<file path="src/rtl/sr_pq.sv">
// Shift-register priority queue: DEPTH cells kept sorted by unsigned key, head at cell 0.
// Push, pop and push+pop each complete in one cycle; equal keys leave in arrival order.
module sr_pq #(
  parameter int KW    = 4,
  parameter int VW    = 4,
  parameter int DEPTH = 4
) (
  input  logic             clk,
  input  logic             rst,
  input  logic             push,
  input  logic             pop,
  input  logic [KW+VW-1:0] kvi,
  output logic [KW+VW-1:0] kvo,
  output logic             full,
  output logic             empty
);

  localparam int EW = KW + VW;

  logic [DEPTH-1:0] valid_q, valid_d;
  logic [EW-1:0]    ent_q [DEPTH];
  logic [EW-1:0]    ent_d [DEPTH];

  // State after the optional pop, before the optional insert.
  logic [DEPTH-1:0] sh_v;
  logic [EW-1:0]    sh_e [DEPTH];
  logic [DEPTH-1:0] gt;
  logic             do_pop, do_push;

  assign empty = ~valid_q[0];
  assign full  = valid_q[DEPTH-1];
  assign kvo   = valid_q[0] ? ent_q[0] : '0;

  always_comb begin
    do_pop  = pop & valid_q[0];
    // A simultaneous pop frees a slot, so push+pop is accepted even when full.
    do_push = push & (~valid_q[DEPTH-1] | do_pop);

    for (int i = 0; i < DEPTH - 1; i++) begin
      sh_v[i] = do_pop ? valid_q[i+1] : valid_q[i];
      sh_e[i] = do_pop ? ent_q[i+1]   : ent_q[i];
    end
    sh_v[DEPTH-1] = do_pop ? 1'b0 : valid_q[DEPTH-1];
    sh_e[DEPTH-1] = do_pop ? '0   : ent_q[DEPTH-1];

    // Strictly-greater keeps equal keys in FIFO order; the mask is monotonic
    // because valid cells are contiguous and sorted.
    for (int i = 0; i < DEPTH; i++) begin
      gt[i] = ~sh_v[i] | (sh_e[i][EW-1:VW] > kvi[EW-1:VW]);
    end

    valid_d = sh_v;
    for (int i = 0; i < DEPTH; i++) begin
      ent_d[i] = sh_e[i];
    end

    if (do_push) begin
      if (gt[0]) begin
        valid_d[0] = 1'b1;
        ent_d[0]   = kvi;
      end
      for (int i = 1; i < DEPTH; i++) begin
        if (gt[i]) begin
          valid_d[i] = gt[i-1] ? sh_v[i-1] : 1'b1;
          ent_d[i]   = gt[i-1] ? sh_e[i-1] : kvi;
        end
      end
    end
  end

  // NOTE: every storage cell is reset, not just the valid bits, so an empty
  // queue always presents zeroed entries and nothing stale can resurface.
  always_ff @(posedge clk or negedge rst) begin
    if (!rst) begin
      valid_q <= '0;
      for (int i = 0; i < DEPTH; i++) begin
        ent_q[i] <= '0;
      end
    end else begin
      // NOTE: non-blocking so every cell samples the pre-edge neighbours.
      valid_q <= valid_d;
      for (int i = 0; i < DEPTH; i++) begin
        ent_q[i] <= ent_d[i];
      end
    end
  end

endmodule

</file>
<file path="config.mk">
export PLATFORM = ihp-sg13g2
export DESIGN_NAME = sr_pq
export DESIGN_NICKNAME = d
export VERILOG_FILES = /design/src/rtl/sr_pq.sv
export SDC_FILE = /design/constraint.sdc
export NUM_CORES = 1
export LEC_CHECK = 0
export ABC_AREA = 1
export ABC_CLOCK_PERIOD_IN_PS = 1400
export BUFFER_PORTS_ARGS = -buffer_cell sg13g2_buf_2
export CORE_UTILIZATION = 40
export CTS_CLUSTER_DIAMETER = 100
export DETAILED_ROUTE_END_ITERATION = 6
export GPL_TIMING_DRIVEN = 0
export MAX_ROUTING_LAYER = Metal4
export SYNTH_ARGS = -nofsm -noshare
export SYNTH_HDL_FRONTEND = slang
export SYNTH_SLANG_ARGS = --single-unit
export TNS_END_PERCENT = 1
</file>
<file path="constraint.sdc">
create_clock -name clk -period 1.4 [get_ports clk]
set_clock_uncertainty 0.05 [all_clocks]
set_input_delay 0.14 -clock clk [delete_from_list [all_inputs] [get_ports clk]]
set_output_delay 0.14 -clock clk [all_outputs]
set_load 0.005 [all_outputs]
</file>
<file path="ihp-sg13g2_excerpts/config.mk">
# Some lines of ihp-sg13g2/config.mk
# A value set with ?= is a default, which the design's own settings replace.
export DONT_USE_CELLS += \
sg13g2_lgcp_1 \
sg13g2_sighold \
sg13g2_slgcp_1 \
sg13g2_dfrbp_2
export IO_PLACER_V ?= Metal2
export IO_PLACER_H ?= Metal3
export CORE_MARGIN ?= 17.5
export PLACE_DENSITY ?= 0.65
export MIN_ROUTING_LAYER    ?= Metal2
export MAX_ROUTING_LAYER    ?= Metal5
</file>
<file path="ihp-sg13g2_excerpts/tech.lef">
# Some lines of ihp-sg13g2/lef/sg13g2_tech.lef
LAYER Metal1
  TYPE ROUTING ;
  DIRECTION HORIZONTAL ;
  PITCH 0.42 ;
  WIDTH 0.16 ;
END Metal1
LAYER Metal2
  TYPE ROUTING ;
  DIRECTION VERTICAL ;
  PITCH 0.48 ;
  WIDTH 0.20 ;
END Metal2
LAYER Metal3
  TYPE ROUTING ;
  DIRECTION HORIZONTAL ;
  PITCH 0.42 ;
  WIDTH 0.20 ;
END Metal3
LAYER Metal4
  TYPE ROUTING ;
  DIRECTION VERTICAL ;
  PITCH 0.48 ;
  WIDTH 0.20 ;
END Metal4
LAYER Metal5
  TYPE ROUTING ;
  DIRECTION HORIZONTAL ;
  PITCH 0.42 ;
  WIDTH 0.20 ;
END Metal5
# Some lines of ihp-sg13g2/lef/sg13g2_stdcell.lef
SITE CoreSite
  CLASS CORE ;
  SIZE 0.48 BY 3.78 ;
END CoreSite
</file>
<file path="ihp-sg13g2_excerpts/setRC.tcl">
# Some lines of ihp-sg13g2/setRC.tcl
# kohm/um and pF/um, for estimates until the routed wires are extracted.
set_layer_rc -layer Metal2 -resistance 2.53519E-03 -capacitance 1.69121E-04
set_layer_rc -layer Metal3 -resistance 1.54329E-03 -capacitance 1.82832E-04
set_layer_rc -layer Metal4 -resistance 6.31424E-04 -capacitance 1.66454E-04
set_layer_rc -layer Metal5 -resistance 6.84051E-04 -capacitance 8.57431E-05
set_wire_rc -signal -resistance 2.07259E-03 -capacitance 1.73072E-04
set_wire_rc -clock -resistance 2.48603E-03 -capacitance 1.44812E-04
</file>
<file path="ihp-sg13g2_excerpts/cells.lib">
/* Excerpt of the cell library that the flow read, with its values unchanged. Cells: for some kinds
   of gate, the type with the most instances after synthesis (run 1). Some cells of the worst setup
   path after layout (run 1) are included. Some of that path's arcs have their delay table, with
   only the index points near the path's slews and loads. Further tables are examples, with their
   first few index points only. Other cells, attributes and tables are omitted. */
/* ihp-sg13g2/lib/sg13g2_stdcell_typ_1p20V_25C.lib */
library (sg13g2_stdcell_typ_1p20V_25C) {
  delay_model : table_lookup;
  capacitive_load_unit (1,pf);
  leakage_power_unit : "1pW";
  time_unit : "1ns";
  voltage_unit : "1V";
  nom_temperature : 25;
  nom_voltage : 1.2;
  operating_conditions (sg13g2_stdcell_typ_1p20V_25C) {
    process : 1;
    temperature : 25;
    voltage : 1.2;
  }
  lu_table_template (TIMING_DELAY_7x7ds1) {
    variable_1 : input_net_transition;
    variable_2 : total_output_net_capacitance;
  }
  power_lut_template (passive_POWER_7x1ds1) {
    variable_1 : input_transition_time;
  }
  cell (sg13g2_buf_1) {
    area : 7.2576;
    pin (X) {
      direction : "output";
      function : "A";
      max_capacitance : 0.3;
      timing () {
        related_pin : "A";
        timing_sense : positive_unate;
        timing_type : combinational;
        cell_rise (TIMING_DELAY_7x7ds1) {
          index_1 ("0.0186, 0.0966");
          index_2 ("0.001, 0.0234");
          values ( \
            "0.0497009, 0.115315", \
            "0.0829743, 0.149228" \
          );
        }
      }
    }
    pin (A) {
      direction : "input";
      capacitance : 0.00226339;
    }
  }
  cell (sg13g2_buf_8) {
    area : 23.5872;
    pin (X) {
      direction : "output";
      function : "A";
      max_capacitance : 2.4;
      timing () {
        related_pin : "A";
        timing_sense : positive_unate;
        timing_type : combinational;
        cell_fall (TIMING_DELAY_7x7ds1) {
          index_1 ("0.0186, 0.0966");
          index_2 ("0.001, 0.1872");
          values ( \
            "0.0630408, 0.128584", \
            "0.100198, 0.166951" \
          );
        }
      }
    }
    pin (A) {
      direction : "input";
      capacitance : 0.00856578;
    }
  }
  cell (sg13g2_dfrbpq_1) {
    area : 48.9888;
    cell_leakage_power : 510.516;
    pin (Q) {
      direction : "output";
      function : "IQ";
      max_capacitance : 0.3;
    }
    pin (CLK) {
      direction : "input";
      capacitance : 0.00276968;
      internal_power () {
        rise_power (passive_POWER_7x1ds1) {
          index_1 ("0.0186, 0.0966");
          values ( \
            "0.0110468, 0.0106605" \
          );
        }
      }
    }
    pin (D) {
      direction : "input";
      capacitance : 0.00141962;
    }
    pin (RESET_B) {
      direction : "input";
      capacitance : 0.00508666;
    }
    ff (IQ,IQN) {
      clear : "RESET_B'";
      clocked_on : "CLK";
      next_state : "D";
    }
  }
  cell (sg13g2_dfrbpq_2) {
    area : 50.8032;
    pin (Q) {
      direction : "output";
      function : "IQ";
      max_capacitance : 0.6;
      timing () {
        related_pin : "CLK";
        timing_sense : non_unate;
        timing_type : rising_edge;
        cell_rise (TIMING_DELAY_7x7ds1) {
          index_1 ("0.0186, 0.0966, 0.174");
          index_2 ("0.001, 0.0468, 0.078");
          values ( \
            "0.167479, 0.239245, 0.282804", \
            "0.205028, 0.276785, 0.320311", \
            "0.230715, 0.302456, 0.345941" \
          );
        }
      }
    }
    pin (CLK) {
      direction : "input";
      capacitance : 0.00277906;
    }
    pin (D) {
      direction : "input";
      capacitance : 0.00142328;
    }
    pin (RESET_B) {
      direction : "input";
      capacitance : 0.00513072;
    }
    ff (IQ,IQN) {
      clear : "RESET_B'";
      clocked_on : "CLK";
      next_state : "D";
    }
  }
  cell (sg13g2_inv_1) {
    area : 5.4432;
    cell_leakage_power : 63.0032;
    pin (Y) {
      direction : "output";
      function : "!(A)";
      max_capacitance : 0.3;
    }
    pin (A) {
      direction : "input";
      capacitance : 0.00286745;
    }
  }
  cell (sg13g2_nand2_1) {
    area : 7.2576;
    cell_leakage_power : 81.2456;
    pin (Y) {
      direction : "output";
      function : "!(A*B)";
      max_capacitance : 0.3;
    }
    pin (A) {
      direction : "input";
      capacitance : 0.00288593;
    }
    pin (B) {
      direction : "input";
      capacitance : 0.00297812;
    }
  }
  cell (sg13g2_nand2_2) {
    area : 10.8864;
    pin (Y) {
      direction : "output";
      function : "!(A*B)";
      max_capacitance : 0.6;
      timing () {
        related_pin : "A";
        timing_sense : negative_unate;
        timing_type : combinational;
        cell_rise (TIMING_DELAY_7x7ds1) {
          index_1 ("0.0186, 0.0966");
          index_2 ("0.001, 0.0468, 0.078");
          values ( \
            "0.0204448, 0.0866931, 0.130066", \
            "0.0389719, 0.129352, 0.17423" \
          );
        }
      }
      timing () {
        related_pin : "B";
        timing_sense : negative_unate;
        timing_type : combinational;
        cell_rise (TIMING_DELAY_7x7ds1) {
          index_1 ("0.0186, 0.0966");
          index_2 ("0.001, 0.0468, 0.078");
          values ( \
            "0.0246127, 0.0903247, 0.133784", \
            "0.0487727, 0.133504, 0.17829" \
          );
        }
      }
    }
    pin (A) {
      direction : "input";
      capacitance : 0.00559162;
    }
    pin (B) {
      direction : "input";
      capacitance : 0.00571313;
    }
  }
  cell (sg13g2_nand3_1) {
    area : 9.072;
    pin (Y) {
      direction : "output";
      function : "!(A*B*C)";
      max_capacitance : 0.3;
      timing () {
        related_pin : "B";
        timing_sense : negative_unate;
        timing_type : combinational;
        cell_rise (TIMING_DELAY_7x7ds1) {
          index_1 ("0.0186, 0.0966");
          index_2 ("0.001, 0.0234, 0.039");
          values ( \
            "0.0295372, 0.0930953, 0.136422", \
            "0.057047, 0.136423, 0.18092" \
          );
        }
      }
    }
    pin (A) {
      direction : "input";
      capacitance : 0.00287977;
    }
    pin (B) {
      direction : "input";
      capacitance : 0.00300949;
    }
    pin (C) {
      direction : "input";
      capacitance : 0.00297917;
    }
  }
  cell (sg13g2_nor2_2) {
    area : 10.8864;
    pin (Y) {
      direction : "output";
      function : "!(A+B)";
      max_capacitance : 0.3;
      timing () {
        related_pin : "B";
        timing_sense : negative_unate;
        timing_type : combinational;
        cell_fall (TIMING_DELAY_7x7ds1) {
          index_1 ("0.0186, 0.0966, 0.174");
          index_2 ("0.001, 0.0234");
          values ( \
            "0.0197571, 0.0476104", \
            "0.0386333, 0.0870498", \
            "0.0485818, 0.112864" \
          );
        }
      }
    }
    pin (A) {
      direction : "input";
      capacitance : 0.00580332;
    }
    pin (B) {
      direction : "input";
      capacitance : 0.00560432;
    }
  }
  cell (sg13g2_o21ai_1) {
    area : 9.072;
    cell_leakage_power : 126.64;
    pin (Y) {
      direction : "output";
      function : "!((A1+A2)*B1)";
      max_capacitance : 0.3;
    }
    pin (A1) {
      direction : "input";
      capacitance : 0.00337155;
    }
    pin (A2) {
      direction : "input";
      capacitance : 0.0033406;
    }
    pin (B1) {
      direction : "input";
      capacitance : 0.00320963;
    }
  }
}
</file>
# ---- The excerpt's cells in the synthesized netlist (run 1)
# lib_cell n area_um2
set synth_cell_usage {}
lappend synth_cell_usage {nand2_1 119 863.7}
lappend synth_cell_usage {nand3_1 58 526.2}
lappend synth_cell_usage {inv_1 38 206.8}
lappend synth_cell_usage {dfrbpq_1 36 1763.6}
lappend synth_cell_usage {o21ai_1 24 217.7}
lappend synth_cell_usage {nand2_2 7 76.2}
lappend synth_cell_usage {buf_1 5 36.3}
lappend synth_cell_usage {buf_8 2 47.2}
lappend synth_cell_usage {nor2_2 1 10.9}
lappend synth_cell_usage {{other types (9)} 55 508.0}
lappend synth_cell_usage {total 345 4256.5}

# ---- Worst setup path after layout (run 1), arc by arc
# Loads are pin plus wire capacitance. Wire resistance can move a delay away from a plain table lookup.
dict set report layout_launch {
  path_kind {flip-flop to flip-flop}
  launch_clk_at_ns 0.2297
}
# lib_cell pins edge_in_out input_wire_delay_ns input_transition_ns fanout output_load_pF cell_delay_ns
set layout_path_arcs {}
lappend layout_path_arcs {dfrbpq_2 {CLK to Q} {rise to rise} 0.0000 0.0425 3 0.0180 0.2054}
lappend layout_path_arcs {nand2_2 {B to Y} {rise to fall} 0.0004 0.0491 2 0.0124 0.0688}
lappend layout_path_arcs {buf_8 {A to X} {fall to fall} 0.0001 0.0753 7 0.0455 0.1057}
lappend layout_path_arcs {buf_16 {A to X} {fall to fall} 0.0007 0.0330 3 0.0244 0.0741}
lappend layout_path_arcs {buf_16 {A to X} {fall to fall} 0.0004 0.0210 8 0.0507 0.0728}
lappend layout_path_arcs {nand2_2 {A to Y} {fall to rise} 0.0014 0.0250 2 0.0110 0.0369}
lappend layout_path_arcs {nand3_1 {A to Y} {rise to fall} 0.0001 0.0389 2 0.0128 0.1237}
lappend layout_path_arcs {nand2_1 {A to Y} {fall to rise} 0.0002 0.1280 1 0.0159 0.1113}
lappend layout_path_arcs {nor2_2 {B to Y} {rise to fall} 0.0004 0.0927 1 0.0072 0.0507}
lappend layout_path_arcs {nand2_2 {B to Y} {fall to rise} 0.0001 0.0316 2 0.0134 0.0473}
lappend layout_path_arcs {buf_1 {A to X} {rise to rise} 0.0000 0.0434 1 0.0027 0.0653}
lappend layout_path_arcs {buf_1 {A to X} {rise to rise} 0.0000 0.0221 1 0.0034 0.0583}
lappend layout_path_arcs {buf_1 {A to X} {rise to rise} 0.0000 0.0239 1 0.0065 0.0680}
lappend layout_path_arcs {buf_1 {A to X} {rise to rise} 0.0001 0.0355 2 0.0105 0.0847}
lappend layout_path_arcs {nand3_1 {A to Y} {rise to fall} 0.0000 0.0514 1 0.0076 0.0958}
lappend layout_path_arcs {nand3_1 {B to Y} {fall to rise} 0.0001 0.0898 1 0.0072 0.0763}
lappend layout_path_arcs {nand2_1 {A to Y} {rise to fall} 0.0001 0.0571 1 0.0029 0.0500}
dict set report layout_path_end {
  t_arrival_ns 1.6288
  t_required_ns 1.4633
  slack_ns -0.1656
}

==> results of run 1 <==
[timing repair]
item / 4_1_cts / 5_1_grt
pin swaps: 29 / 7
setup buffers: 60 / 6
endpoints found under the setup margin: 35 / 35
hold buffers: 0 / 0
gates resized for setup: 80 / 15
[registers in the layout, indices dropped and copies added (netlist names)]
signal   cells
valid_q      4
ent_q       32
[power breakdown]
group	internal, mW	total [mW]	switching, mW
registers	2.08	2.21	0.138
clock network	0.244	0.499	0.255
logic	1.62	3.32	1.71
total	3.94	6.03	2.10
[cell type report]
type,instances,area (um2),share of cell area [%]
timing repair buffer,111,1200,20.8
inverter,39,225,3.90
clock inverter,4,21.8,0.378
sequential,36,1770,30.6
buffer,10,154,2.68
multi-input combinational,259,2270,39.4
clock buffer,9,131,2.27
[tightest hold or removal path: stages]
cell     delay, ps
buf_2           70
inv_1           40
o21ai_1         70
[cell families after synthesis]
group / synth area share, %
compound gates: 9.12
flops: 41.4
simple gates: 41.3
buf+inv: 8.18
[routing by layer]
layer   vias to the layer above  routed length, um
Metal3                      123               4300
Metal1                     1378                  -
Metal4                        0                804
Metal5                        -                  0
Metal2                     1181               5260
[worst max path at each step]
stage,startpoint,endpoint,slack [ps]
after floorplan,valid_q[0],ent_q[20],30
after global placement,valid_q[0],ent_q[17],-270
after detailed placement,pop,ent_q[16],-770
after CTS,valid_q[0],ent_q[21],-70
after global routing,valid_q[0],valid_q[2],-250
final,valid_q[0],ent_q[4],-170
[cell usage after synthesis, drive strengths merged]
cell and count:
nor2 17, nor2b 1, nand3 58, buf 11, nand2b 17, nand2 126, o21ai 24, a21oi 14
a22oi 2, dfrbpq 36, inv 39
[stage by stage]
stage / instance area [um2] / cells / setup WS [ps]
global placement: 4440 / 365 / -274
CTS: 5680 / 464 / -73.3
finish: 5760 / 468 / -166
floorplan: 4260 / 345 / 29.9
detailed placement: 4630 / 391 / -770
global route: 5760 / 468 / -255
==> results.yml, run 1 <==
routing:
  drc_errors: 0
  drtIter0Drc: 247
  drt_first_pass_iters: 4
  drt-total-wl_mm: 10.4
  vias: 2682
  ant_nets: 0
  post_drt_wl_per_cell_um: 22.1
  routed_via_density: 5.73
worst_setup_path:
  crit_top_cell: "buf_1"
  crit_family: "simple AND/OR/NAND/NOR gates"
  cp.depth: 16
  crit_buf_inv: 7
  reg2reg_to: "ent_q[4]"
  r2r_start: "valid_q[0]"
  critPathLaunchType: "register"
  cp_max_fo: 8
  required_ps: 1460
  slowest_delay_ps: 210
  end_kind: "register"
  cp_cell_sequence: "nand2_2 > buf_8 > buf_16 > buf_16 > nand2_2 > nand3_1 > nand2_1 > nor2_2 > nand2_2 > buf_1 > buf_1 > buf_1 > buf_1 > nand3_1 > nand3_1 > nand2_1"
  worstPathArrival_ps: 1630
  r2r_slack_ps: -170
  cp_slowest_cell: "dfrbpq_2"
  path_class: "register to register"
  r2r_cells: 16
global_route:
  grt.metal4_usage_pct: 0.0487
  globalRouteTotalUtil_pct: 10.7
  grt_pass1_wl_mm: 16.4
  busiest_layer: "Metal2"
  grt_use_metal2_pct: 20.2
  use_metal3_pct: 11.5
  grt_pass1_vias: 2645
  antenna_found_initial: 0
  grt-ovfl-total: 0
  grt_max_degree: 9
clock_network:
  cts_tree: "built"
  cts_buffer_depth: 2
  htreeDepth: 3
  cts_sinks: 36
  root_buffer: "buf_4"
  clk-insertion-delay-late_ps: 230
  cts_buffers: 9
  path_clk_slew_ps: 40
yosys:
  ys_warn_count: 1
  synth_fp_nets: 357
  ys_types: 18
  synth_area_leaders: "dfrbpq_1 (41%), nand2_1 (20%), nand3_1 (12%), o21ai_1 (5.1%), inv_1 (4.9%)"
  synth.top_cell.area_share_pct: 41.4
  avgSynthCellArea_um2: 12.3
  synth_cells: 345
  synth.largest_area_cell: "dfrbpq_1"
  synth_area_um2: 4260
  seq_area_frac_synth_pct: 41.4
  synth-seq-cells: 36
floorplanning:
  die_h_um: 138
  core_area_um2: 10100
  initial_core_util_pct: 42.2
  die_area_um2: 19100
  nWellTaps: 0
  die_w_um: 138
  rows: 26
  io_pins: 22
cells_and_area:
  layout_commonest_cell: "nand2_1"
  fin_nets: 478
  drive_above_1_share_pct: 22.4
  syn_to_final_growth_pct: 35.4
  antennaDiodeCount: 0
  final_cell_mix: "nand2_1 (101), buf_1 (70), nand3_1 (58)"
  fillers: 581
  final_util_pct: 57.1
sta:
  hold_ws_ps: 83.1
  drv_fanout: 0
  fmaxAchievable_mhz: 639
  finalSetupTns_ps: -3310
  rsz0062_at_grt: "yes"
  worst_slack_ps: -166
  period_share_pct: 112
  hold_viol: 0
  tightest_slew_ps: 249
  finalMaxSlewViolations: 0
  min_period_ps: 1570
  setup_viol: 33
  slew_headroom_pct: 90.1
power:
  power_mw: 6.03
  p_leak_nw: 307
  powerDensity_nw_per_um2: 1050
  ir_drop_mv: 12.3
flow_run:
  maxCapViolCount: 0
hold_path:
  hold_start: "push"
  hold_end: "valid_q[3]"
  holdPathStages: 3
  hold_class: "input pin to register"
placed_design:
  dp.final_hpwl_mm: 6.90
  place.gp.congestion: 0.564
  port_buffers: 20
outcome:
  status: "finished, violations left"
  violations: "setup timing"
Note: power is estimated with default switching activity, not from simulation.
==> run 2: changes to the inputs <==
--- a/config.mk
+++ b/config.mk
@@ -13,6 +13,7 @@
 export DETAILED_ROUTE_END_ITERATION = 6
 export GPL_TIMING_DRIVEN = 0
 export MAX_ROUTING_LAYER = Metal4
+export SETUP_SLACK_MARGIN = 0.2
 export SYNTH_ARGS = -nofsm -noshare
 export SYNTH_HDL_FRONTEND = slang
 export SYNTH_SLANG_ARGS = --single-unit
==> results.yml, run 2 (synthesis results as in run 1) <==
placed_design:
  dp.final_hpwl_mm: 7.27
  dp.cells: 390
  post_dp_cell_area_um2: 4620
  port_buffers: 20
  place.gp.congestion: 0.545
worst_setup_path:
  reg2reg_to: "ent_q[27]"
  r2r_start: "valid_q[0]"
  cp_max_fo: 8
  worstPathArrival_ps: 1590
  end_kind: "register"
  path_class: "register to register"
  critPathLaunchType: "register"
  r2r_cells: 16
  r2r_slack_ps: -150
  required_ps: 1440
cells_and_area:
  fin_nets: 439
  regMostFlops: "ent_q"
  syn_to_final_growth_pct: 27.3
  final_cell_mix: "nand2_1 (112), nand3_1 (58), inv_1 (42)"
  fin_area_um2: 5420
  layout_commonest_cell: "nand2_1"
  instances_no_fill: 429
  top_regs: "ent_q: 32 flops, valid_q: 4 flops"
  largest_register_ffs: 32
  antennaDiodeCount: 0
  drive_above_1_share_pct: 21.2
flow_run:
  maxCapViolCount: 0
routing:
  drt-total-wl_mm: 10.0
  drt_first_pass_iters: 4
  routed_via_density: 5.89
  ant_nets: 0
  vias: 2528
  metal3_length_mm: 4.16
  drc_errors: 0
  drtIter0Drc: 232
  route.metal4.wl_um: 811
  post_drt_wl_per_cell_um: 23.3
  wl_metal2_mm: 5.03
power:
  combPwrFrac_pct: 52.2
  power_mw: 5.67
  switching_share_pct: 34.6
  ir_drop_mv: 15.4
  p_leak_nw: 323
  powerDensity_nw_per_um2: 1050
  pwr-share-seq_pct: 39.0
  p_int_mw: 3.71
  p_sw_mw: 1.96
  pwr-share-clk_pct: 8.8
outcome:
  violations: "setup timing"
  status: "finished, violations left"
clock_network:
  clk-insertion-delay-late_ps: 230
  root_buffer: "buf_4"
  cts_buffer_depth: 2
  ctsHoldBuffers: 0
  cts_buffers: 9
  path_clk_slew_ps: 40
  cts_tree: "built"
  cts_sinks: 36
  htreeDepth: 3
sta:
  worst_slack_ps: -150
  slew_headroom_pct: 89.6
  drv_fanout: 0
  min_period_ps: 1550
  setup_viol: 34
  period_share_pct: 111
  rsz0062_at_grt: "yes"
  hold_viol: 0
  finalMaxSlewViolations: 0
  tightest_slew_ps: 261
  fmaxAchievable_mhz: 645
hold_path:
  hold_class: "input pin to register"
  holdPathStages: 3
  hold_end: "valid_q[3]"
  hold_start: "push"
global_route:
  grt_max_degree: 9
  grt_use_metal2_pct: 19.1
  globalRouteTotalUtil_pct: 10.3
  grt_pass1_wl_mm: 15.9
  busiest_layer: "Metal2"
  grt-ovfl-total: 0
  antenna_found_initial: 0
  use_metal3_pct: 10.7
  grt_pass1_vias: 2528
  grt.metal4_usage_pct: 0.925
floorplanning:
  die_h_um: 138
  nWellTaps: 0
  die_w_um: 138
  rows: 26
  io_pins: 22
  initial_core_util_pct: 42.2
  die_area_um2: 19100
  core_area_um2: 10100
## run 2: changes by cell type in the layout (fill, tap and decap cells not counted), sizes merged
| cell | delta |
|---|---|
| buf | -39 |
## run 2: final cells by class
class / instances / area, um2
fill: 607 / 4680
multi-input combinational: 259 / 2210
sequential: 36 / 1770
timing repair buffer: 71 / 882
inverter: 39 / 218
buffer: 11 / 189
clock buffer: 9 / 131
clock inverter: 4 / 21.8
## run 2: how the worst max path moves through the flow
stage | startpoint | endpoint
after global placement | valid_q[0] | ent_q[27]
after floorplan | valid_q[0] | ent_q[20]
after CTS | valid_q[0] | ent_q[27]
after global routing | valid_q[0] | ent_q[26]
final | valid_q[0] | ent_q[27]
after detailed placement | valid_q[0] | ent_q[30]
## run 2: timing repair
action | CTS | global route
pin swaps | 16 | 8
setup buffers | 22 | 4
gates resized for setup | 64 | 14
endpoints found under the setup margin | 36 | 35
## run 2: power by group through the flow
stage          sequential (mW)  clock (mW)  combinational, mW
6_report                  2.21       0.500               2.96
5_1_grt                   2.23       0.556               3.27
4_1_cts                   2.21       0.506               2.81
3_5_place_dp              2.22           0               2.19
3_3_place_gp              2.21           0               2.03
2_1_floorplan             2.18           0               1.55
## run 2: through the flow
stage                     hold WS (ps)  util [%]  setup TNS, ps  setup slack, ps
after floorplan                    187         -              0             29.9
after CTS                         42.2      52.6          -3060             -145
after global placement             243      44.0          -8030             -296
final                             50.4      53.7          -3330             -150
after global routing              41.1      53.7          -6880             -249
after detailed placement           245      45.8         -21930             -892
## run 2: layer usage
layer / up-vias / part of all wire (%)
Metal2: 1128 / 50
Metal5: - / 0
Metal1: 1299 / -
Metal3: 101 / 42
Metal4: 0 / 8.1
## run 2: worst max-delay path, stage by stage, from the launching register on
cell and delay [ps]:
dfrbpq_2 190, buf_8 70, nand2_2 60, buf_8 90
buf_16 70, buf_16 70, nor2_2 50, a21oi_2 40
o21ai_1 110, nand2_2 90, buf_8 90, nand2_2 40
buf_8 70, nand2_2 70, buf_8 90, buf_16 70
o21ai_1 80
==> run 3: changes to the inputs <==
--- a/config.mk
+++ b/config.mk
@@ -14,6 +14,7 @@
 export GPL_TIMING_DRIVEN = 0
 export MAX_ROUTING_LAYER = Metal4
 export SETUP_SLACK_MARGIN = 0.2
+export SKIP_CTS_REPAIR_TIMING = 1
 export SYNTH_ARGS = -nofsm -noshare
 export SYNTH_HDL_FRONTEND = slang
 export SYNTH_SLANG_ARGS = --single-unit
==> results.yml, run 3 (synthesis results as in run 1) <==
clock_network:
  cts_buffer_depth: 2
  path_clk_slew_ps: 40
  root_buffer: "buf_4"
  htreeDepth: 3
  clk-insertion-delay-late_ps: 230
  cts_tree: "built"
  cts_sinks: 36
  cts_buffers: 9
floorplanning:
  io_pins: 22
  initial_core_util_pct: 42.2
  die_h_um: 138
  die_w_um: 138
  die_area_um2: 19100
  core_area_um2: 10100
  nWellTaps: 0
  rows: 26
power:
  power_mw: 5.50
  switching_share_pct: 34.5
  pwr-share-clk_pct: 9.1
  powerDensity_nw_per_um2: 1030
  p_leak_nw: 322
  ir_drop_mv: 8.19
  p_int_mw: 3.61
  pwr-share-seq_pct: 40.1
  combPwrFrac_pct: 50.8
  p_sw_mw: 1.90
sta:
  min_period_ps: 1650
  drv_fanout: 0
  worst_slack_ps: -249
  slew_headroom_pct: 90.1
  fmaxAchievable_mhz: 606
  setup_viol: 34
  hold_viol: 0
  hold_ws_ps: 46.2
  rsz0062_at_grt: "yes"
  period_share_pct: 118
  tightest_slew_ps: 247
  finalMaxSlewViolations: 0
worst_setup_path:
  critPathLaunchType: "register"
  path_class: "register to register"
  r2r_cells: 16
  cp_max_fo: 8
  reg2reg_to: "ent_q[26]"
  required_ps: 1440
  end_kind: "register"
  r2r_slack_ps: -250
  r2r_start: "valid_q[0]"
  worstPathArrival_ps: 1690
flow_run:
  maxCapViolCount: 0
cells_and_area:
  fin_nets: 442
  final_util_pct: 52.9
  drive_above_1_share_pct: 18.3
  regMostFlops: "ent_q"
  syn_to_final_growth_pct: 25.4
  ff_latch_area_um2: 1770
  final_cell_mix: "nand2_1 (117), nand3_1 (58), inv_1 (41)"
  multi_input_area_um2: 2190
  layout_commonest_cell: "nand2_1"
  fillers: 626
  antennaDiodeCount: 0
  largest_register_ffs: 32
  top_regs: "ent_q: 32 flops, valid_q: 4 flops"
routing:
  drc_errors: 0
  drt-total-wl_mm: 9.76
  drtIter0Drc: 170
  drt_first_pass_iters: 4
  routed_via_density: 5.69
  route.metal4.wl_um: 537
  topRoutingLayerUsed: "Metal4"
  metal3_length_mm: 4.05
  post_drt_wl_per_cell_um: 22.6
  wl_metal2_mm: 5.16
  vias: 2459
  ant_nets: 0
outcome:
  status: "finished, violations left"
  violations: "setup timing"
hold_path:
  hold_start: "push"
  hold_class: "input pin to register"
  holdPathStages: 3
  hold_end: "valid_q[3]"
placed_design:
  port_buffers: 20
  dp.final_hpwl_mm: 7.27
  place.gp.congestion: 0.545
  place_ws_ps: -892
global_route:
  grt_pass1_vias: 2357
  grt-ovfl-total: 0
  grt_max_degree: 9
  antenna_found_initial: 0
  globalRouteTotalUtil_pct: 9.48
  grt_pass1_wl_mm: 14.6
## run 3: changes by cell type in the layout (fill, tap and decap cells not counted), moves of 5 or more
cell	previous run	this run
buf_1	30	39
buf_8	18	11
buf_4	11	17
buf_2	29	24
nand2_1	112	117
nand2_2	14	9
## run 3: final cells by class
| cell class | instances | share of cell area, % |
|---|---|---|
| Inverter | 39 | 4.11 |
| Clock buffer | 9 | 2.45 |
| Buffer | 11 | 3.23 |
| Clock inverter | 4 | 0.408 |
| Multi-Input combinational cell | 259 | 41.0 |
| Timing Repair Buffer | 74 | 15.7 |
| Sequential cell | 36 | 33.1 |
## run 3: power by group through the flow
stage                     Clock (mW)  Combinational, mW  Sequential (mW)
after detailed placement           0               2.19             2.22
after floorplan                    0               1.55             2.18
after global placement             0               2.03             2.21
after global routing           0.559               3.11             2.24
after CTS                      0.506               2.21             2.20
final                          0.499               2.80             2.21
## run 3: critical path, cell delays in order, from the launching register on
cell	delay (ps)
dfrbpq_2	190
buf_8	70
nand2_2	60
buf_8	90
buf_16	70
buf_16	70
nor2_2	60
a21oi_2	50
o21ai_1	130
nand2_2	80
buf_8	90
nand2_2	40
buf_8	70
nand2_2	90
buf_8	110
buf_16	70
o21ai_1	100
## run 3: per-layer routing
metal,vias up,track usage (%)
Metal1,1308,-
Metal2,1072,17.4
Metal3,79,10.4
Metal4,0,0.341
Metal5,-,-
## run 3: worst max-delay path by stage
stage                     from  depth (start not counted)   endpoint  slack [ps]
floorplan           valid_q[0]                         11  ent_q[20]          30
global placement    valid_q[0]                          9  ent_q[27]        -300
detailed placement  valid_q[0]                         17  ent_q[30]        -890
CTS                 valid_q[0]                         17  ent_q[30]        -900
global route        valid_q[0]                         16  ent_q[26]        -330
finish              valid_q[0]                         16  ent_q[26]        -250
## run 3: metrics by stage
step	setup TNS (ps)	cells	cell area, um2
global route	-8730	432	5340
global placement	-8030	365	4440
floorplan	0	345	4260
CTS	-22360	403	4770
finish	-4760	432	5340
detailed placement	-21930	390	4620
